Note: the PDK is modified. The flow below ran on IHP SG13G2 with a modified .lib file, in which the cells' delays, pin capacitances and power were randomly rescaled. The results are therefore not those of the original IHP SG13G2. The other PDK files (.lef, .gds, wire RC) are unchanged.

**config.mk**
```make
export PLATFORM = ihp-sg13g2
export DESIGN_NAME = shift_register_framed_flat
export DESIGN_NICKNAME = d
export VERILOG_FILES = /design/src/rtl/shift_register_framed_pkg.sv /design/src/rtl/shift_register_framed_if.sv /design/src/rtl/shift_register_framed_bit_counter.sv /design/src/rtl/shift_register_framed.sv /design/src/flat_wrapper.sv
export SDC_FILE = /design/constraint.sdc
export NUM_CORES = 1
export LEC_CHECK = 0
export BUFFER_PORTS_ARGS = -buffer_cell sg13g2_buf_2
export CORE_MARGIN = 24
export CORE_UTILIZATION = 50
export CTS_BUF_LIST = sg13g2_buf_16
export DETAILED_ROUTE_END_ITERATION = 8
export GPL_TIMING_DRIVEN = 0
export LIB_FILES = /design/modified/sg13g2_stdcell_typ_1p20V_25C.lib
export PLACE_DENSITY = 0.86
export RECOVER_POWER = 50
export SLEW_MARGIN = 30
export SYNTH_ARGS = -nofsm -noshare
export SYNTH_HDL_FRONTEND = slang
export SYNTH_SLANG_ARGS = --single-unit
```
**constraint.sdc**
```tcl
create_clock -name clk -period 1.6 [get_ports clk]
set_input_delay 0.08 -clock clk [delete_from_list [all_inputs] [get_ports clk]]
set_output_delay 0.08 -clock clk [all_outputs]
set_load 0.03 [all_outputs]
```
**src/rtl/shift_register_framed_pkg.sv**
```systemverilog
`default_nettype none
// ============================================================================
// Module  : periph_pkg
// Brief   : Shared bit-order modes and controller states for the framed
//           peripheral shift register.
// Rev     : 1.0
// ============================================================================
package periph_pkg;

    localparam logic MODE_MSB_FIRST = 1'b0;
    localparam logic MODE_LSB_FIRST = 1'b1;

    typedef enum logic [0:0] {
        ST_IDLE  = 1'b0,
        ST_SHIFT = 1'b1
    } state_t;

endpackage : periph_pkg
`default_nettype wire

```
**src/rtl/shift_register_framed_if.sv**
```systemverilog
`default_nettype none
// ============================================================================
// Module  : shift_register_framed_if
// Brief   : Control, serial and parallel data bundle of the framed shifter.
// Rev     : 1.0
// ============================================================================
interface shift_register_framed_if #(
    parameter int WIDTH = 8
);
    localparam int CNT_W = $clog2(WIDTH);

    logic             enable;
    logic             peripheralClkEdge;
    logic             lsbFirst;
    logic             parallelLoad;
    logic [WIDTH-1:0] parallelDataIn;
    logic             serialDataIn;
    logic             serialDataOut;
    logic [WIDTH-1:0] parallelDataOut;
    logic [WIDTH-1:0] shiftDataOut;
    logic             wordValid;
    logic [CNT_W-1:0] bitCount;
    logic             busy;

    modport master (
        output enable, peripheralClkEdge, lsbFirst, parallelLoad,
               parallelDataIn, serialDataIn,
        input  serialDataOut, parallelDataOut, shiftDataOut, wordValid,
               bitCount, busy
    );

    modport slave (
        input  enable, peripheralClkEdge, lsbFirst, parallelLoad,
               parallelDataIn, serialDataIn,
        output serialDataOut, parallelDataOut, shiftDataOut, wordValid,
               bitCount, busy
    );

endinterface : shift_register_framed_if
`default_nettype wire

```
**src/rtl/shift_register_framed_bit_counter.sv**
```systemverilog
`default_nettype none
// ============================================================================
// Module  : shift_bit_counter
// Brief   : Wrapping bit counter for one word; flags the final bit position.
// Rev     : 1.0
// ============================================================================
module shift_bit_counter #(
    parameter int WIDTH = 8
) (
    input  wire logic                     clk,
    input  wire logic                     rst,
    input  wire logic                     i_clear,
    input  wire logic                     i_advance,
    output logic [$clog2(WIDTH)-1:0]      o_count,
    output logic                          o_last
);
    localparam int CNT_W = $clog2(WIDTH);

    logic [CNT_W-1:0] r_count;

    assign o_count = r_count;
    assign o_last  = (r_count == CNT_W'(WIDTH - 1));

    always_ff @(posedge clk) begin
        if (rst || i_clear) begin
            r_count <= '0;
        end else if (i_advance) begin
            r_count <= o_last ? '0 : r_count + CNT_W'(1);
        end
    end

endmodule : shift_bit_counter
`default_nettype wire

```
**src/rtl/shift_register_framed.sv**
```systemverilog
`default_nettype none
// ============================================================================
// Module  : shift_register_framed
// Brief   : Framed serial/parallel shift register with selectable bit order,
//           word counter and held receive word.
// Rev     : 1.0
// ============================================================================
module shift_register_framed
    import periph_pkg::*;
#(
    parameter int WIDTH = 8
) (
    input  wire logic               clk,
    input  wire logic               reset,
    shift_register_framed_if.slave  bus
);
    localparam int CNT_W = $clog2(WIDTH);

    state_t           w_state;
    logic             w_shift_en;
    logic             w_complete;
    logic             w_last;
    logic             w_clear;
    logic             w_mode_capture;
    logic [CNT_W-1:0] w_count;
    logic [WIDTH-1:0] w_shifted;

    logic [WIDTH-1:0] r_sr;
    logic [WIDTH-1:0] r_hold;
    logic             r_valid;
    logic             r_mode;

    assign w_state    = bus.enable ? ST_SHIFT : ST_IDLE;
    assign w_shift_en = (w_state == ST_SHIFT) && bus.peripheralClkEdge;
    assign w_complete = w_shift_en && w_last;
    assign w_clear    = (w_state == ST_IDLE) || bus.parallelLoad;

    // The first strobe of a word shifts with the already latched mode, so the
    // mode is not re-sampled on that cycle.
    assign w_mode_capture = bus.parallelLoad || (w_state == ST_IDLE) ||
                            ((w_count == '0) && !bus.peripheralClkEdge);

    assign w_shifted = (r_mode == MODE_LSB_FIRST) ?
                       {bus.serialDataIn, r_sr[WIDTH-1:1]} :
                       {r_sr[WIDTH-2:0], bus.serialDataIn};

    shift_bit_counter #(
        .WIDTH     (WIDTH)
    ) u_bit_counter (
        .clk       (clk),
        .rst       (reset),
        .i_clear   (w_clear),
        .i_advance (w_shift_en),
        .o_count   (w_count),
        .o_last    (w_last)
    );

    always_ff @(posedge clk) begin
        if (reset) begin
            r_sr    <= '0;
            r_hold  <= '0;
            r_valid <= 1'b0;
            r_mode  <= MODE_MSB_FIRST;
        end else begin
            r_valid <= w_complete;
            if (w_complete) begin
                r_hold <= w_shifted;
            end
            // A load always wins the register; a completing strobe has
            // already handed its word to the hold register above.
            if (bus.parallelLoad) begin
                r_sr <= bus.parallelDataIn;
            end else if (w_shift_en) begin
                r_sr <= w_shifted;
            end
            if (w_mode_capture) begin
                r_mode <= bus.lsbFirst;
            end
        end
    end

    assign bus.serialDataOut   = (r_mode == MODE_LSB_FIRST) ? r_sr[0] : r_sr[WIDTH-1];
    assign bus.parallelDataOut = r_hold;
    assign bus.shiftDataOut    = r_sr;
    assign bus.wordValid       = r_valid;
    assign bus.bitCount        = w_count;
    assign bus.busy            = (w_count != '0);

endmodule : shift_register_framed
`default_nettype wire

```
**src/flat_wrapper.sv**
```systemverilog
// flat-port wrapper written by rule: the top's interface ports become plain ports
module shift_register_framed_flat import periph_pkg::*;
#(
    parameter int WIDTH = 8
)
  (clk, reset, bus_enable, bus_peripheralClkEdge, bus_lsbFirst, bus_parallelLoad, bus_parallelDataIn, bus_serialDataIn, bus_serialDataOut, bus_parallelDataOut, bus_shiftDataOut, bus_wordValid, bus_bitCount, bus_busy);
  shift_register_framed_if #(.WIDTH(WIDTH)) bus_i ();
  input  wire logic clk;
  input  wire logic reset;
  input wire logic [$bits(bus_i.enable)-1:0] bus_enable;
  input wire logic [$bits(bus_i.peripheralClkEdge)-1:0] bus_peripheralClkEdge;
  input wire logic [$bits(bus_i.lsbFirst)-1:0] bus_lsbFirst;
  input wire logic [$bits(bus_i.parallelLoad)-1:0] bus_parallelLoad;
  input wire logic [$bits(bus_i.parallelDataIn)-1:0] bus_parallelDataIn;
  input wire logic [$bits(bus_i.serialDataIn)-1:0] bus_serialDataIn;
  output wire logic [$bits(bus_i.serialDataOut)-1:0] bus_serialDataOut;
  output wire logic [$bits(bus_i.parallelDataOut)-1:0] bus_parallelDataOut;
  output wire logic [$bits(bus_i.shiftDataOut)-1:0] bus_shiftDataOut;
  output wire logic [$bits(bus_i.wordValid)-1:0] bus_wordValid;
  output wire logic [$bits(bus_i.bitCount)-1:0] bus_bitCount;
  output wire logic [$bits(bus_i.busy)-1:0] bus_busy;
  assign bus_i.enable = bus_enable;
  assign bus_i.peripheralClkEdge = bus_peripheralClkEdge;
  assign bus_i.lsbFirst = bus_lsbFirst;
  assign bus_i.parallelLoad = bus_parallelLoad;
  assign bus_i.parallelDataIn = bus_parallelDataIn;
  assign bus_i.serialDataIn = bus_serialDataIn;
  assign bus_serialDataOut = bus_i.serialDataOut;
  assign bus_parallelDataOut = bus_i.parallelDataOut;
  assign bus_shiftDataOut = bus_i.shiftDataOut;
  assign bus_wordValid = bus_i.wordValid;
  assign bus_bitCount = bus_i.bitCount;
  assign bus_busy = bus_i.busy;
  shift_register_framed #(.WIDTH(WIDTH)) u_core (.clk(clk), .reset(reset), .bus(bus_i));
endmodule
```
**ihp-sg13g2_excerpts/config.mk**
```make
# Excerpt of ihp-sg13g2/config.mk
# A value set with ?= is a default, which the design's own settings replace.
export DONT_USE_CELLS += \
sg13g2_lgcp_1 \
sg13g2_sighold \
sg13g2_slgcp_1 \
sg13g2_dfrbp_2
export IO_PLACER_V ?= Metal2
export IO_PLACER_H ?= Metal3
export CORE_MARGIN ?= 17.5
export PLACE_DENSITY ?= 0.65
export MIN_ROUTING_LAYER    ?= Metal2
export MAX_ROUTING_LAYER    ?= Metal5
```
**ihp-sg13g2_excerpts/tech.lef**
```lef
# Excerpt of ihp-sg13g2/lef/sg13g2_tech.lef
LAYER Metal2
  TYPE ROUTING ;
  DIRECTION VERTICAL ;
  PITCH 0.48 ;
  WIDTH 0.20 ;
END Metal2
LAYER Metal3
  TYPE ROUTING ;
  DIRECTION HORIZONTAL ;
  PITCH 0.42 ;
  WIDTH 0.20 ;
END Metal3
LAYER Metal4
  TYPE ROUTING ;
  DIRECTION VERTICAL ;
  PITCH 0.48 ;
  WIDTH 0.20 ;
END Metal4
LAYER Metal5
  TYPE ROUTING ;
  DIRECTION HORIZONTAL ;
  PITCH 0.42 ;
  WIDTH 0.20 ;
END Metal5
# Excerpt of ihp-sg13g2/lef/sg13g2_stdcell.lef
SITE CoreSite
  CLASS CORE ;
  SIZE 0.48 BY 3.78 ;
END CoreSite
```
**ihp-sg13g2_excerpts/setRC.tcl**
```tcl
# Excerpt of ihp-sg13g2/setRC.tcl
# kohm/um and pF/um, for estimates until the routed wires are extracted.
set_layer_rc -layer Metal2 -resistance 2.53519E-03 -capacitance 1.69121E-04
set_layer_rc -layer Metal3 -resistance 1.54329E-03 -capacitance 1.82832E-04
set_layer_rc -layer Metal4 -resistance 6.31424E-04 -capacitance 1.66454E-04
set_layer_rc -layer Metal5 -resistance 6.84051E-04 -capacitance 8.57431E-05
set_wire_rc -signal -resistance 2.07259E-03 -capacitance 1.73072E-04
set_wire_rc -clock -resistance 2.48603E-03 -capacitance 1.44812E-04
```
**ihp-sg13g2_excerpts/modified/cells.lib**
```liberty
/* modified .lib: these are not the original PDK's values */
/* Excerpt of the modified library that the flow read. It holds, for a selection of cell families,
   the type with the most total area after synthesis of the first run. It also covers part of the
   worst setup path after synthesis of the first run. Delay tables are given for some arcs of that
   path, cut to the rows and columns near its slews and loads. Where several tables fit an arc's
   edges, the slowest sets its delay; tables that set no delay on this path are left out. Further
   tables are examples, with their first few index points only. Other cells, attributes and tables
   are omitted. */
/* /design/modified/sg13g2_stdcell_typ_1p20V_25C.lib (modified) */
library (sg13g2_stdcell_typ_1p20V_25C) {
  delay_model : table_lookup;
  capacitive_load_unit (1,pf);
  leakage_power_unit : "1pW";
  time_unit : "1ns";
  voltage_unit : "1V";
  nom_voltage : 1.2;
  power_lut_template (POWER_7x7ds1) {
    variable_1 : input_transition_time;
    variable_2 : total_output_net_capacitance;
  }
  lu_table_template (TIMING_DELAY_7x7ds1) {
    variable_1 : input_net_transition;
    variable_2 : total_output_net_capacitance;
  }
  power_lut_template (passive_POWER_7x1ds1) {
    variable_1 : input_transition_time;
  }
  cell (sg13g2_a21oi_2) {
    area : 14.5152;
    cell_leakage_power : 306.788;
    pin (Y) {
      direction : "output";
      function : "!((A1*A2)+B1)";
      timing () {
        related_pin : "A1";
        timing_sense : negative_unate;
        timing_type : combinational;
        cell_rise (TIMING_DELAY_7x7ds1) {
          index_1 ("0.0186, 0.0966");
          index_2 ("0.001, 0.0468, 0.078");
          values ( \
            "0.0456774, 0.191016, 0.287832", \
            "0.0720088, 0.225656, 0.322963" \
          );
        }
      }
    }
    pin (A1) {
      direction : "input";
      capacitance : 0.00406913;
    }
    pin (A2) {
      direction : "input";
      capacitance : 0.0042562;
    }
    pin (B1) {
      direction : "input";
      capacitance : 0.00394808;
    }
  }
  cell (sg13g2_and2_1) {
    area : 9.072;
    cell_leakage_power : 240.818;
    pin (X) {
      direction : "output";
      function : "(A*B)";
      timing () {
        related_pin : "B";
        timing_sense : positive_unate;
        timing_type : combinational;
        cell_rise (TIMING_DELAY_7x7ds1) {
          index_1 ("0.0186, 0.0966");
          index_2 ("0.001, 0.0234, 0.039");
          values ( \
            "0.071573, 0.141104, 0.18513", \
            "0.1028, 0.173128, 0.217211" \
          );
        }
      }
    }
    pin (A) {
      direction : "input";
      capacitance : 0.00175437;
    }
    pin (B) {
      direction : "input";
      capacitance : 0.00174992;
    }
  }
  cell (sg13g2_and4_1) {
    area : 14.5152;
    pin (X) {
      direction : "output";
      function : "(A*B*C*D)";
      timing () {
        related_pin : "B";
        timing_sense : positive_unate;
        timing_type : combinational;
        cell_rise (TIMING_DELAY_7x7ds1) {
          index_1 ("0.174, 0.3294");
          index_2 ("0.001, 0.0234");
          values ( \
            "0.182366, 0.268175", \
            "0.219258, 0.308048" \
          );
        }
      }
    }
    pin (A) {
      direction : "input";
      capacitance : 0.00163514;
    }
    pin (B) {
      direction : "input";
      capacitance : 0.0017221;
    }
    pin (C) {
      direction : "input";
      capacitance : 0.00171892;
    }
    pin (D) {
      direction : "input";
      capacitance : 0.00172441;
    }
  }
  cell (sg13g2_buf_8) {
    area : 23.5872;
    cell_leakage_power : 692.69;
    pin (X) {
      direction : "output";
      function : "A";
      timing () {
        related_pin : "A";
        timing_sense : positive_unate;
        timing_type : combinational;
        cell_rise (TIMING_DELAY_7x7ds1) {
          index_1 ("0.0186, 0.0966");
          index_2 ("0.001, 0.1872");
          values ( \
            "0.064251, 0.148018", \
            "0.10773, 0.192849" \
          );
        }
      }
    }
    pin (A) {
      direction : "input";
      capacitance : 0.00728091;
    }
  }
  cell (sg13g2_dfrbpq_1) {
    area : 48.9888;
    cell_leakage_power : 755.564;
    pin (Q) {
      direction : "output";
      function : "IQ";
      timing () {
        related_pin : "CLK";
        timing_sense : non_unate;
        timing_type : rising_edge;
        cell_rise (TIMING_DELAY_7x7ds1) {
          index_1 ("0.0186, 0.0966");
          index_2 ("0.0234, 0.039, 0.0648");
          values ( \
            "0.316825, 0.378767, 0.481541", \
            "0.371374, 0.433482, 0.535744" \
          );
        }
      }
    }
    pin (CLK) {
      direction : "input";
      capacitance : 0.00221574;
      internal_power () {
        rise_power (passive_POWER_7x1ds1) {
          index_1 ("0.0186, 0.0966, 0.174");
          values ( \
            "0.0086165, 0.00831519, 0.00833578" \
          );
        }
      }
    }
    pin (D) {
      direction : "input";
      capacitance : 0.0011357;
    }
    pin (RESET_B) {
      direction : "input";
      capacitance : 0.00406933;
    }
    ff (IQ,IQN) {
      clear : "RESET_B'";
      clocked_on : "CLK";
      next_state : "D";
    }
  }
  cell (sg13g2_inv_8) {
    area : 18.144;
    cell_leakage_power : 841.351;
    pin (Y) {
      direction : "output";
      function : "!(A)";
      timing () {
        related_pin : "A";
        timing_sense : negative_unate;
        timing_type : combinational;
        cell_rise (TIMING_DELAY_7x7ds1) {
          index_1 ("0.0186, 0.0966");
          index_2 ("0.001, 0.1872, 0.312");
          values ( \
            "0.0213945, 0.110863, 0.167785", \
            "0.039365, 0.16639, 0.225615" \
          );
        }
      }
    }
    pin (A) {
      direction : "input";
      capacitance : 0.0157155;
    }
  }
  cell (sg13g2_mux2_1) {
    area : 18.144;
    cell_leakage_power : 317.777;
    pin (X) {
      direction : "output";
      function : "(!S*A0)+(S*A1)";
      timing () {
        related_pin : "A0";
        timing_sense : positive_unate;
        timing_type : combinational;
        cell_rise (TIMING_DELAY_7x7ds1) {
          index_1 ("0.0186, 0.0966");
          index_2 ("0.001, 0.0234");
          values ( \
            "0.128308, 0.243", \
            "0.185985, 0.301217" \
          );
        }
      }
      internal_power () {
        related_pin : "S";
        rise_power (POWER_7x7ds1) {
          index_1 ("0.0186, 0.0966");
          index_2 ("0.001, 0.0234");
          values ( \
            "0.00980291, 0.010214", \
            "0.00970426, 0.0100945" \
          );
        }
      }
    }
    pin (A0) {
      direction : "input";
      capacitance : 0.0025303;
    }
    pin (A1) {
      direction : "input";
      capacitance : 0.002625;
    }
    pin (S) {
      direction : "input";
      capacitance : 0.00459578;
    }
  }
  cell (sg13g2_nand2b_1) {
    area : 9.072;
    cell_leakage_power : 243.088;
    pin (Y) {
      direction : "output";
      function : "!(!A_N*B)";
      timing () {
        related_pin : "A_N";
        timing_sense : positive_unate;
        timing_type : combinational;
        cell_rise (TIMING_DELAY_7x7ds1) {
          index_1 ("0.0186, 0.0966");
          index_2 ("0.001, 0.0234");
          values ( \
            "0.0593825, 0.134022", \
            "0.0974029, 0.172693" \
          );
        }
      }
    }
    pin (A_N) {
      direction : "input";
      capacitance : 0.00179374;
    }
    pin (B) {
      direction : "input";
      capacitance : 0.0024203;
    }
  }
  cell (sg13g2_nor3_2) {
    area : 16.3296;
    cell_leakage_power : 176.424;
    pin (Y) {
      direction : "output";
      function : "!(A+B+C)";
      timing () {
        related_pin : "A";
        timing_sense : negative_unate;
        timing_type : combinational;
        cell_rise (TIMING_DELAY_7x7ds1) {
          index_1 ("0.0186, 0.0966, 0.174");
          index_2 ("0.001, 0.0468");
          values ( \
            "0.0705186, 0.277258", \
            "0.0958393, 0.30489", \
            "0.110873, 0.326844" \
          );
        }
      }
      internal_power () {
        related_pin : "C";
        rise_power (POWER_7x7ds1) {
          index_1 ("0.0186, 0.0966, 0.174");
          index_2 ("0.001, 0.0468, 0.078");
          values ( \
            "0.00553161, 0.00627243, 0.00625089", \
            "0.00536252, 0.00584334, 0.00588539", \
            "0.00561953, 0.00566728, 0.00600911" \
          );
        }
      }
    }
    pin (A) {
      direction : "input";
      capacitance : 0.00431977;
    }
    pin (B) {
      direction : "input";
      capacitance : 0.00431385;
    }
    pin (C) {
      direction : "input";
      capacitance : 0.00417889;
    }
  }
  cell (sg13g2_or3_1) {
    area : 12.7008;
    cell_leakage_power : 247.504;
    pin (X) {
      direction : "output";
      function : "(A+B+C)";
      timing () {
        related_pin : "A";
        timing_sense : positive_unate;
        timing_type : combinational;
        cell_rise (TIMING_DELAY_7x7ds1) {
          index_1 ("0.0186, 0.0966, 0.174");
          index_2 ("0.001, 0.0234, 0.039");
          values ( \
            "0.0671387, 0.137485, 0.182943", \
            "0.10966, 0.180416, 0.225833", \
            "0.138569, 0.210461, 0.255838" \
          );
        }
      }
    }
    pin (A) {
      direction : "input";
      capacitance : 0.00238669;
    }
    pin (B) {
      direction : "input";
      capacitance : 0.00232542;
    }
    pin (C) {
      direction : "input";
      capacitance : 0.00221083;
    }
  }
  cell (sg13g2_tiehi) {
    area : 7.2576;
    cell_leakage_power : 112.068;
    pin (L_HI) {
      direction : "output";
      function : "1";
    }
  }
  cell (sg13g2_xnor2_1) {
    area : 14.5152;
    cell_leakage_power : 206.453;
    pin (Y) {
      direction : "output";
      function : "!(A^B)";
      timing () {
        related_pin : "B";
        timing_sense : positive_unate;
        timing_type : combinational;
        when : "A";
        cell_rise (TIMING_DELAY_7x7ds1) {
          index_1 ("0.0186, 0.0966");
          index_2 ("0.001, 0.0234");
          values ( \
            "0.0912163, 0.180761", \
            "0.134444, 0.226007" \
          );
        }
      }
    }
    pin (A) {
      direction : "input";
      capacitance : 0.00579044;
    }
    pin (B) {
      direction : "input";
      capacitance : 0.00524096;
    }
  }
}
```
# results with the modified .lib
Word-level counts from Yosys, hierarchy flattened. Index checks and enable logic that the tools add are counted. W data, S select, Z words.

Register bits after elaboration: 21. Latch bits: 0. RAM bits: 0. Bits in read-only memories: 0. Bits of input ports: 15. Logic and storage cells: 24. Memories: 0.

$add $sub $neg: 1. $mul: 0. Divide/modulo/power cells: 0. $lt $le $gt $ge: 0. Equal/unequal tests: 1. Shifts and indexed selects: 0. Multiplexer cells: 6. Bitwise gates (word level): 1. Reduce and logical (&&, ||, !) cells: 10.

Operators by type and width (count): $mux W8 (3); $add A3 B1 Y3 const B (1); $eq A3 B3 Y1 const B (1); $logic_and A1 B1 Y1 (3); $logic_not A3 Y1 (1); $logic_or A1 B1 Y1 (3); $mux W3 (1); $reduce_bool A3 Y1 (1); $mux W1 (2); $reduce_bool A2 Y1 (1); $logic_not A1 Y1 (1); $not A1 Y1 (1).

Depth between registers and ports, before layout. Gate-level depths: netlist of the first run.

Depth after elaboration: 4. Gate-level depth with buffers: 5. Gate-level depth less buffers: 3.

Modules after synthesis. From an unflattened synthesis of the first run, not the netlist that was laid out.

Cells, all modules: 118. Area, all modules: 2039.1 um^2.

By module, submodules not included: shift_register_framed (times used 1, cells an instance 105, area each 1777.8 um^2); shift_bit_counter (times used 1, cells an instance 13, area each 261.3 um^2).

Worst setup path after synthesis of the first run. OpenSTA, ideal clock, no wires.

Path kind: reg2reg. Start: register u_core.u_bit_counter.r_count[1], in the netlist u_core.u_bit_counter.o_count[1]. End: register u_core.u_bit_counter.r_count[2], in the netlist u_core.u_bit_counter.o_count[2]. Library setup time: 166 ps. Data arrival time: 908 ps. Data required time: 1434 ps. Slack: 527 ps. Cell stages (with the launch flop): 5. Path buffers: 1. Period minus slack after synthesis: 1073 ps. Cell sequence: dfrbpq_1 -> and4_1 -> buf_8 -> xnor2_1 -> and2_1.

Longest elaborated chain between the ends: 2.

RTL lines: start: declaration (RTL line shift_register_framed_bit_counter.sv:19) `logic [CNT_W-1:0] r_count;`; start signal: assignment (RTL line shift_register_framed_bit_counter.sv:28) `r_count <= o_last ? '0 : r_count + CNT_W'(1);`; $add A3 B1 Y3 / $eq A3 B3 Y1 (equally long branches) (RTL line shift_register_framed_bit_counter.sv:28, shift_register_framed_bit_counter.sv:22); $mux W3 * (RTL line shift_register_framed_bit_counter.sv:28).

Every way passes the cells marked *; elsewhere a longest branch is shown, timed or not. A chain may end at the register's enable or synchronous reset.

Worst setup path after layout of the first run.
Start: register u_core.r_mode. End: register u_core.r_hold[3], in the netlist u_core.bus.parallelDataOut[3].

Longest elaborated chain between the ends: 1.

RTL lines: start: declaration (RTL line shift_register_framed.sv:31) `logic r_mode;`; start signal: assignment (RTL line shift_register_framed.sv:77) `r_mode <= bus.lsbFirst;`; $mux W8 (RTL line shift_register_framed.sv:43) `assign w_shifted = (r_mode == MODE_LSB_FIRST) ?`; end signal: assignment (RTL line shift_register_framed.sv:67) `r_hold <= w_shifted;`; end: declaration (RTL line shift_register_framed.sv:29) `logic [WIDTH-1:0] r_hold;`.

No other way between the ends.

Cells and area after synthesis of the first run, for the excerpt's cell types.
Cells by type: dfrbpq_1 (count 21, total area 1028.8 um^2); mux2_1 (count 10, total area 181.4 um^2); nor3_2 (count 8, total area 130.6 um^2); a21oi_2 (count 8, total area 116.1 um^2); nand2b_1 (count 9, total area 81.6 um^2); buf_8 (count 3, total area 70.8 um^2); xnor2_1 (count 3, total area 43.5 um^2); and2_1 (count 3, total area 27.2 um^2); inv_8 (count 1, total area 18.1 um^2); and4_1 (count 1, total area 14.5 um^2); or3_1 (count 1, total area 12.7 um^2); tiehi (count 1, total area 7.3 um^2); types not in the excerpt (15) (count 48, total area 496.8 um^2); all cells (count 117, total area 2229.6 um^2).

Cell delays on the worst setup path before layout of the first run. OpenSTA, ideal clock, no wires.

Path kind: reg2reg. Clock arrival at the launching flip-flop: 0.0000 ns.

Arc by arc: dfrbpq_1 (timing arc CLK->Q, transitions rise->rise, slew at the input 0.0000 ns, fanout 6, load 0.0446 pF, arc delay 0.3880 ns, output arrival 0.3880 ns); and4_1 (timing arc B->X, transitions rise->rise, slew at the input 0.2689 ns, fanout 1, load 0.0074 pF, arc delay 0.2299 ns, output arrival 0.6180 ns); buf_8 (timing arc A->X, transitions rise->rise, slew at the input 0.0621 ns, fanout 9, load 0.0226 pF, arc delay 0.0983 ns, output arrival 0.7163 ns); xnor2_1 (timing arc B->Y, transitions rise->rise, slew at the input 0.0308 ns, fanout 1, load 0.0018 pF, arc delay 0.1011 ns, output arrival 0.8174 ns); and2_1 (timing arc B->X, transitions rise->rise, slew at the input 0.0640 ns, fanout 1, load 0.0011 pF, arc delay 0.0901 ns, output arrival 0.9076 ns).

Data arrival time: 0.9076 ns. Data required time: 1.4341 ns. Slack: 0.5265 ns.

# results with the modified .lib
==> impl_metrics.yaml, run 1 <==
timing:
  post-route-period-util_pct: 85.0
  finalWorstSetupSlack_ps: 241
  fmax_mhz: 736
  rsz0062_at_grt: "no"
  worst_slew_pin_slew_ps: 240
  slew_headroom_pct: 90.4
  drv_fanout: 0
  finalSetupViolations: 0
  fin_crit_ps: 1360
  drv_slew: 0
  hold_viol: 0
  final.setup_skew_ps: 2.19
  finalSetupTns_ps: 0
status:
  status: "finished, final reports clean"
route:
  drt-total-wl_mm: 4.78
  dr.pass1.iters: 4
  wire_per_inst_um: 25.1
  via_per_inst: 5.49
  drt_iter0_drc: 61
  vias: 1043
  drc_errors: 0
  antenna_left: 0
clocking:
  cts_tree: "built"
  htree_levels: 2
  clkSlewWorstSetupHoldPaths_ps: 20
  postCtsHoldBufs: 0
  root_buffer: "buf_16"
  clock_latency_ps: 150
  cts_made_buffers: 5
  cts_setup_buffers: 0
  clk_path_buf_depth: 2
  cts-resized-gates: 0
  clock-sinks: 21
worst_setup_path:
  endpoint_kind: "flop"
  crit_type: "reg -> reg"
  worstPathCellList: "buf_16 -> buf_1 -> mux2_1 -> nor3_2 -> nor3_1"
  cp_slowest_cell: "mux2_1"
  critPathMaxStageDelay_ps: 400
  critPathRequiredTime_ps: 1580
  cp_max_fo: 8
  r2r_cells: 5
  startpoint_type: "flop"
  crit_family: "multiplexers"
  cp_data_arrival_time_ps: 1340
  path_depth: 5
  path_buf_inv: 2
floorplanning:
  dieHeight_um: 115
  ios: 37
  die-width_um: 115
  core-area_mm2: 0.00429
  start_util_pct: 52.0
  rows: 17
  tapCellCount: 0
  die_area_mm2: 0.0132
placed_design:
  post-place-cells: 182
  routabilityCongestion: 0.480
  pre_cts_ws_ps: 252
  io_buffers: 35
  dp_hpwl_mm: 3.76
logic_synthesis:
  yosysSeqAreaShare_pct: 46.1
  synthDistinctLibCells: 27
  synth_seq_cells: 21
  yosys_warnings: 1
  syn_inst: 117
  syn-cell-area_mm2: 0.00223
  synthFlopType: "dfrbpq_1"
  syn_area_per_cell_um2: 19.1
global_routing:
  track_usage_pct: 5.47
  grt_start_max_net_pins: 9
  grt_overflow_total: 0
  grt_antenna_before_repair: 0
  grt_pass1_vias: 1129
  grt_pass1_wl_mm: 7.52
job:
  drv_cap: 0
finish:
  layout_commonest_cell: "buf_1"
  instances_no_fill: 190
  fillCellCount: 209
  final_nets: 204
  final_cell_mix: "buf_1 (32), dfrbpq_1 (21), tiehi (21)"
  syn_to_final_growth_pct: 33.3
  antenna_cells: 0
  drive_gt1_share_pct: 24.2
power_and_ir_drop:
  power_density_mw_per_mm2: 405
  ir_drop_mv: 9.69
  finalPower_uw: 1200
  leakagePower_uw: 0.170
hold_path:
  hold_class: "in -> reg"
  holdPathStages: 3
## logic make-up after synthesis
family / count (synthesis) / share of synthesized area [%]
AND/OR/NAND/NOR: 48 / 22.9
multiplexers: 10 / 8.14
XOR/XNOR: 3 / 1.95
other: 1 / 0.326
flip-flops: 21 / 46.1
AO/OA/AOI/OAI: 24 / 12.4
buffers and inverters: 10 / 8.14
## stage by stage
step	hold WS [ps]	utilization, %	cell area [µm²]
after CTS	154	70.2	3010
after floorplan	231	-	2380
after global placement	334	62.8	2690
after detailed placement	321	64.5	2770
final	164	69.3	2970
after global routing	155	69.3	2970
## synth_stat cells, types with 2 or more instances
cell,count,area share (%)
a21oi_2,8,5.2
a22oi_1,8,3.9
nor3_1,9,3.7
nor3_2,8,5.9
xnor2_1,3,2.0
nand2b_1,9,3.7
mux2_1,10,8.1
nor2b_1,10,4.1
buf_8,3,3.2
dfrbpq_1,21,46
and2_1,3,1.2
a21oi_1,8,3.3
buf_2,2,0.81
buf_1,2,0.65
## report_power, final
part | internal (µW) | switching [µW]
sequential | 567 | 8.14
clock | 371 | 151
combinational | 49.2 | 55.0
## final cells by class
class	instances	area, µm²	share of cell area, %
Sequential cell	21	1030	34.6
Multi-Input combinational cell	85	1010	34.1
Timing Repair Buffer	45	354	11.9
Clock buffer	5	227	7.63
Buffer	9	163	5.49
Tie cell	21	152	5.13
Inverter	1	18.1	0.611
Clock inverter	3	16.3	0.549
## metal layers
layer | track usage [%] | wire [µm] | vias to the layer above
Metal1 | - | - | 554
Metal4 | 0 | 26 | 0
Metal3 | 8.30 | 2070 | 9
Metal2 | 14.3 | 2680 | 480
Metal5 | 0 | 0 | -
## sequential cells by signal (all words and copies together), names as in the netlist
signal                        count
u_core.bus.parallelDataOut        8
u_core.bus.shiftDataOut           8
u_core.bus.wordValid              1
u_core.r_mode                     1
u_core.u_bit_counter.o_count      3
## tightest hold or removal path: cells and delay by family
| family | cells | cell delay, ps |
|---|---|---|
| and+or+nand+nor | 1 | 30 |
| buffers and inverters | 2 | 150 |
## path summary, 6_finish.rpt
path / start / to / slack [ps]
worst max-delay path: u_core.r_mode$_SDFFE_PP0P_ / u_core.bus.parallelDataOut[3]$_SDFFE_PP0P_ / 240
worst min-delay path: reset / u_core.bus.parallelDataOut[1]$_SDFFE_PP0P_ / 160
worst max register to register: u_core.r_mode$_SDFFE_PP0P_ / u_core.bus.parallelDataOut[3]$_SDFFE_PP0P_ / 240
worst min register to register: u_core.bus.parallelDataOut[0]$_SDFFE_PP0P_ / u_core.bus.parallelDataOut[0]$_SDFFE_PP0P_ / 380
No activity file was read; power rests on OpenSTA's default activity.
==> inputs of run 2 (changes only) <==
--- a/config.mk
+++ b/config.mk
@@ -6,8 +6,9 @@
 export NUM_CORES = 1
 export LEC_CHECK = 0
 export BUFFER_PORTS_ARGS = -buffer_cell sg13g2_buf_2
+export CORE_ASPECT_RATIO = 1.2
 export CORE_MARGIN = 24
-export CORE_UTILIZATION = 50
+export CORE_UTILIZATION = 48
 export CTS_BUF_LIST = sg13g2_buf_16
 export DETAILED_ROUTE_END_ITERATION = 8
 export GPL_TIMING_DRIVEN = 0
==> constraint.sdc (replaced) <==
create_clock -name clk -period 1.18 [get_ports clk]
set_input_delay 0.059 -clock clk [delete_from_list [all_inputs] [get_ports clk]]
set_output_delay 0.059 -clock clk [all_outputs]
set_load 0.03 [all_outputs]
# results with the modified .lib
==> run 2 against run 1 <==
Against the previous run:
- worst hold slack worse by 18 ps
- combinational power is 40% higher
- die area is 2.6% higher
- maximum frequency is 23% higher
- first-iteration DRC count is 43% lower
- clock skew is 0.55 ps lower
- clock power is 34% higher
- critical endpoint is now u_core.bus.shiftDataOut[1]$_SDFFE_PP0P_
- largest power group unchanged
==> impl_metrics.yaml, run 2 (same netlist as run 1, synthesis figures left out) <==
global_routing:
  grt_antenna_before_repair: 0
  grt_overflow_total: 0
  grt_start_max_net_pins: 9
  track_usage_pct: 5.14
  grt_pass1_wl_mm: 7.50
  grt_pass1_vias: 1119
clocking:
  clock-sinks: 21
  clkSlewWorstSetupHoldPaths_ps: 20
  htree_levels: 2
  root_buffer: "buf_16"
  cts_made_buffers: 5
  postCtsHoldBufs: 0
  clock_latency_ps: 150
  clk_path_buf_depth: 2
  cts_tree: "built"
  cts_setup_buffers: 0
power_and_ir_drop:
  ir_drop_mv: 4.83
  clkPwrFrac_pct: 43.1
  p_int_uw: 1340
  leakagePower_uw: 0.182
  sequentialPowerShare_pct: 48.0
  power_density_mw_per_mm2: 540
  combPwrFrac_pct: 8.9
  p_switching_uw: 285
  finalPower_uw: 1630
  switching_share_pct: 17.5
placed_design:
  routabilityCongestion: 0.517
  post-place-cells: 182
  dp_hpwl_mm: 3.77
  pre_cts_ws_ps: -147
  io_buffers: 35
worst_setup_path:
  reg2reg_setup_slack_ps: 70
  startpoint_type: "flop"
  cp_data_arrival_time_ps: 1080
  reg2reg_from: "u_core.r_mode$_SDFFE_PP0P_"
  cp_max_fo: 8
  r2r_cells: 5
  critPathRequiredTime_ps: 1150
  reg2reg_to: "u_core.bus.shiftDataOut[1]$_SDFFE_PP0P_"
  critPathLaunch: "u_core.r_mode$_SDFFE_PP0P_"
  endpoint_kind: "flop"
  endpoint: "u_core.bus.shiftDataOut[1]$_SDFFE_PP0P_"
  crit_type: "reg -> reg"
floorplanning:
  core-area_mm2: 0.00445
  rows: 19
  tapCellCount: 0
  die_area_mm2: 0.0135
  dieHeight_um: 123
  start_util_pct: 50.1
  die-width_um: 110
  ios: 37
route:
  vias: 1042
  drt-total-wl_mm: 4.71
  drc_errors: 0
  drt_iter0_drc: 35
  antenna_left: 0
  metal3_length_mm: 1.95
  wl_metal4_um: 102
  wirelength_metal2_mm: 2.66
  dr.pass1.iters: 4
  wire_per_inst_um: 24.8
  via_per_inst: 5.48
timing:
  drv_slew: 0
  finalWorstSetupSlack_ps: 71.0
  final.setup_skew_ps: 1.65
  fin_crit_ps: 1110
  post-route-period-util_pct: 94.0
  worst_slew_pin_slew_ps: 223
  fmax_mhz: 902
  rsz0062_at_grt: "no"
  hold_viol: 0
  slew_headroom_pct: 91.1
  finalSetupViolations: 0
  drv_fanout: 0
  whs_ps: 147
finish:
  instances_no_fill: 190
  layout_commonest_cell: "buf_1"
  fillCellCount: 229
  final_nets: 204
  antenna_cells: 0
  drive_gt1_share_pct: 28.9
  final_cell_mix: "buf_1 (27), tiehi (21), buf_2 (19)"
  syn_to_final_growth_pct: 35.2
hold_path:
  hold_class: "in -> reg"
status:
  status: "finished, final reports clean"
job:
  drv_cap: 0
-- run 2: changes by cell type in the layout (fill, tap and decap cells not counted) --
cell	before	now
buf_1	32	27
dfrbpq_1	21	17
dfrbpq_2	0	4
buf_2	17	19
buf_4	1	3
buf_8	3	4
-- run 2: per-layer routing --
layer	track usage (%)	part of all wire, %	vias to the layer above
Metal5	0	0	-
Metal4	0	2.2	0
Metal2	14.2	57	476
Metal3	7.15	41	10
Metal1	-	-	556
-- run 2: worst min-delay path by stage --
stage / startpoint / endpoint / slack (ps) / cells past startpoint
floorplan: reset / u_core.bus.parallelDataOut[0]$_SDFFE_PP0P_ / 210 / 2
global placement: reset / u_core.bus.parallelDataOut[1]$_SDFFE_PP0P_ / 310 / 3
detailed placement: reset / u_core.bus.parallelDataOut[0]$_SDFFE_PP0P_ / 300 / 3
CTS: reset / u_core.bus.parallelDataOut[0]$_SDFFE_PP0P_ / 140 / 3
global route: reset / u_core.bus.parallelDataOut[0]$_SDFFE_PP0P_ / 150 / 3
finish: reset / u_core.bus.parallelDataOut[0]$_SDFFE_PP0P_ / 150 / 3
-- run 2: layout make-up --
cell class	instances	area, µm²	area share (%)
Sequential cell	21	1040	34.4
Multi-Input combinational cell	85	1010	33.6
Timing Repair Buffer	45	388	12.9
Clock buffer	5	227	7.53
Buffer	9	163	5.42
Tie cell	21	152	5.06
Inverter	1	18.1	0.602
Clock inverter	3	16.3	0.542
-- run 2: critical path, stage by stage, from the launching register on --
cell      delay (ps)
dfrbpq_2         270
buf_16            90
buf_8             90
mux2_1           310
nand2b_1         100
a21oi_2           60
-- run 2: metrics by stage --
stage	instance area (µm²)	setup TNS [ps]	util [%]
6_report	3010	0	67.8
5_1_grt	3010	0	67.8
4_1_cts	3030	0	68.1
3_5_place_dp	2770	-1660	62.2
3_3_place_gp	2690	0	60.5
2_1_floorplan	2380	0	-
-- run 2: timing repair --
action	4_1_cts	5_1_grt
endpoints found under the setup margin	17	15
gates resized for setup	8	5
pin swaps	0	0
-- run 2: power by group through the flow --
stage	Sequential [µW]	Combinational (µW)	Clock [µW]
2_1_floorplan	797	82.9	0
3_3_place_gp	785	134	0
3_5_place_dp	786	143	0
4_1_cts	781	145	715
5_1_grt	783	160	752
6_report	781	146	701
==> inputs of run 3 (changes only) <==
--- a/config.mk
+++ b/config.mk
@@ -10,11 +10,12 @@
 export CORE_MARGIN = 24
 export CORE_UTILIZATION = 48
 export CTS_BUF_LIST = sg13g2_buf_16
+export CTS_CLUSTER_DIAMETER = 40
 export DETAILED_ROUTE_END_ITERATION = 8
 export GPL_TIMING_DRIVEN = 0
 export LIB_FILES = /design/modified/sg13g2_stdcell_typ_1p20V_25C.lib
-export PLACE_DENSITY = 0.86
-export RECOVER_POWER = 50
+export PLACE_DENSITY = 0.75
+export RECOVER_POWER = 25
 export SLEW_MARGIN = 30
 export SYNTH_ARGS = -nofsm -noshare
 export SYNTH_HDL_FRONTEND = slang
# results with the modified .lib
==> run 3 against run 2 <==
Against the previous run:
- power increased by 0.50%
- via count increased by 3.3%
- clock power increased by 0.7%
- highest routed layer is now Metal5
- die area unchanged
- setup slack got worse by 0.89 ps
==> impl_metrics.yaml, run 3 (same netlist as run 1, synthesis figures left out) <==
floorplanning:
  start_util_pct: 50.1
  tapCellCount: 0
  die_area_mm2: 0.0135
  core-area_mm2: 0.00445
  rows: 19
  ios: 37
  dieHeight_um: 123
  die-width_um: 110
power_and_ir_drop:
  power_density_mw_per_mm2: 536
  ir_drop_mv: 3.94
  leakagePower_uw: 0.179
finish:
  layout_commonest_cell: "buf_2"
  syn_to_final_growth_pct: 36.8
  final_nets: 206
  antenna_cells: 0
  drive_gt1_share_pct: 33.3
  final_cell_mix: "buf_2 (28), tiehi (21), buf_1 (20)"
clocking:
  postCtsHoldBufs: 0
  htree_levels: 2
  clock-sinks: 21
  cts_tree: "built"
  clock_latency_ps: 150
  cts_made_buffers: 5
  root_buffer: "buf_16"
  clk_path_buf_depth: 2
  clkSlewWorstSetupHoldPaths_ps: 20
timing:
  slew_headroom_pct: 91.4
  finalSetupViolations: 0
  hold_viol: 0
  drv_fanout: 0
  post-route-period-util_pct: 94.1
  fin_crit_ps: 1110
  final.setup_skew_ps: 1.44
  rsz0062_at_grt: "no"
  fmax_mhz: 901
  worst_slew_pin_slew_ps: 215
  drv_slew: 0
  whs_ps: 141
  finalWorstSetupSlack_ps: 70.1
worst_setup_path:
  crit_family: "flip-flops"
  startpoint_type: "flop"
  cp_max_fo: 8
  endpoint_kind: "flop"
  crit_type: "reg -> reg"
  cp_slowest_cell: "dfrbpq_2"
  path_buf_inv: 2
  cp_data_arrival_time_ps: 1100
  worstPathCellList: "and4_1 -> buf_8 -> buf_2 -> xnor2_1 -> and2_1"
  critPathRequiredTime_ps: 1170
  critPathMaxStageDelay_ps: 300
global_routing:
  grt_pass1_vias: 1147
  grt_antenna_before_repair: 0
  grt_start_max_net_pins: 9
  track_usage_pct: 5.27
  grt_pass1_wl_mm: 7.67
  grt_overflow_total: 0
hold_path:
  hold_class: "in -> reg"
route:
  wire_per_inst_um: 25.6
  drt_iter0_drc: 80
  wirelength_metal2_mm: 2.78
  wl_metal4_um: 86
  drt-total-wl_mm: 4.92
  antenna_left: 0
  drc_errors: 0
  metal3_length_mm: 2.05
  dr.pass1.iters: 4
  vias: 1076
  via_per_inst: 5.60
placed_design:
  pre_cts_ws_ps: -148
  io_buffers: 35
  dp_hpwl_mm: 3.99
  routabilityCongestion: 0.518
job:
  drv_cap: 0
status:
  status: "finished, final reports clean"
## run 3: cell count changes in the layout (fill, tap and decap cells not counted), sizes merged
cell | previous run | this run
buf | 59 | 61
## run 3: final timing paths
path	from	to	slack (ps)	cells after the start
worst min register to register	u_core.bus.parallelDataOut[5]$_SDFFE_PP0P_	u_core.bus.parallelDataOut[5]$_SDFFE_PP0P_	380	2
worst max-delay path	u_core.u_bit_counter.o_count[1]$_SDFFE_PP0P_	u_core.u_bit_counter.o_count[2]$_SDFFE_PP0P_	70	5
worst max register to register	u_core.u_bit_counter.o_count[1]$_SDFFE_PP0P_	u_core.u_bit_counter.o_count[2]$_SDFFE_PP0P_	70	5
worst min-delay path	reset	u_core.bus.parallelDataOut[4]$_SDFFE_PP0P_	140	3
## run 3: stage by stage
stage	utilization (%)	setup TNS, ps	instances	total power (µW)	instance area, µm²
6_report	68.6	0	192	1640	3050
5_1_grt	68.6	0	192	1680	3050
4_1_cts	68.2	0	190	1640	3030
3_5_place_dp	62.2	-1820	182	929	2770
3_3_place_gp	60.5	0	172	920	2690
2_1_floorplan	-	0	137	880	2380
## run 3: final cells by class
type / instances / area (µm²)
fillers: 226 / 1400
flip-flops and latches: 21 / 1030
multi-input cells: 85 / 1020
repair buffers: 47 / 419
clock buffers: 5 / 227
plain buffers: 9 / 163
tie cells: 21 / 152
inverters: 1 / 18.1
clock inverters: 3 / 16.3
## run 3: tightest hold or removal path: cells and delay by family
family | cells | cell delay, ps
buffers and inverters | 2 | 150
and+or+nand+nor | 1 | 30
## run 3: metal layers
| metal | GRT usage [%] | part of all wire (%) | up-vias |
|---|---|---|---|
| Metal2 | 13.8 | 57 | 490 |
| Metal5 | 0 | 0.061 | - |
| Metal1 | - | - | 561 |
| Metal4 | 0 | 1.7 | 2 |
| Metal3 | 7.94 | 42 | 23 |
## run 3: report_power, final
| group | switching [µW] | internal [µW] | total, µW |
|---|---|---|---|
| combinational | 76.7 | 72.4 | 149 |
| clock | 202 | 504 | 706 |
| sequential | 11.2 | 770 | 781 |
## run 3: timing repair
action / 4_1_cts / 5_1_grt
pin swaps: 0 / 2
setup endpoints to repair: 17 / 8
setup buffers: 0 / 2
resized for setup: 9 / 3
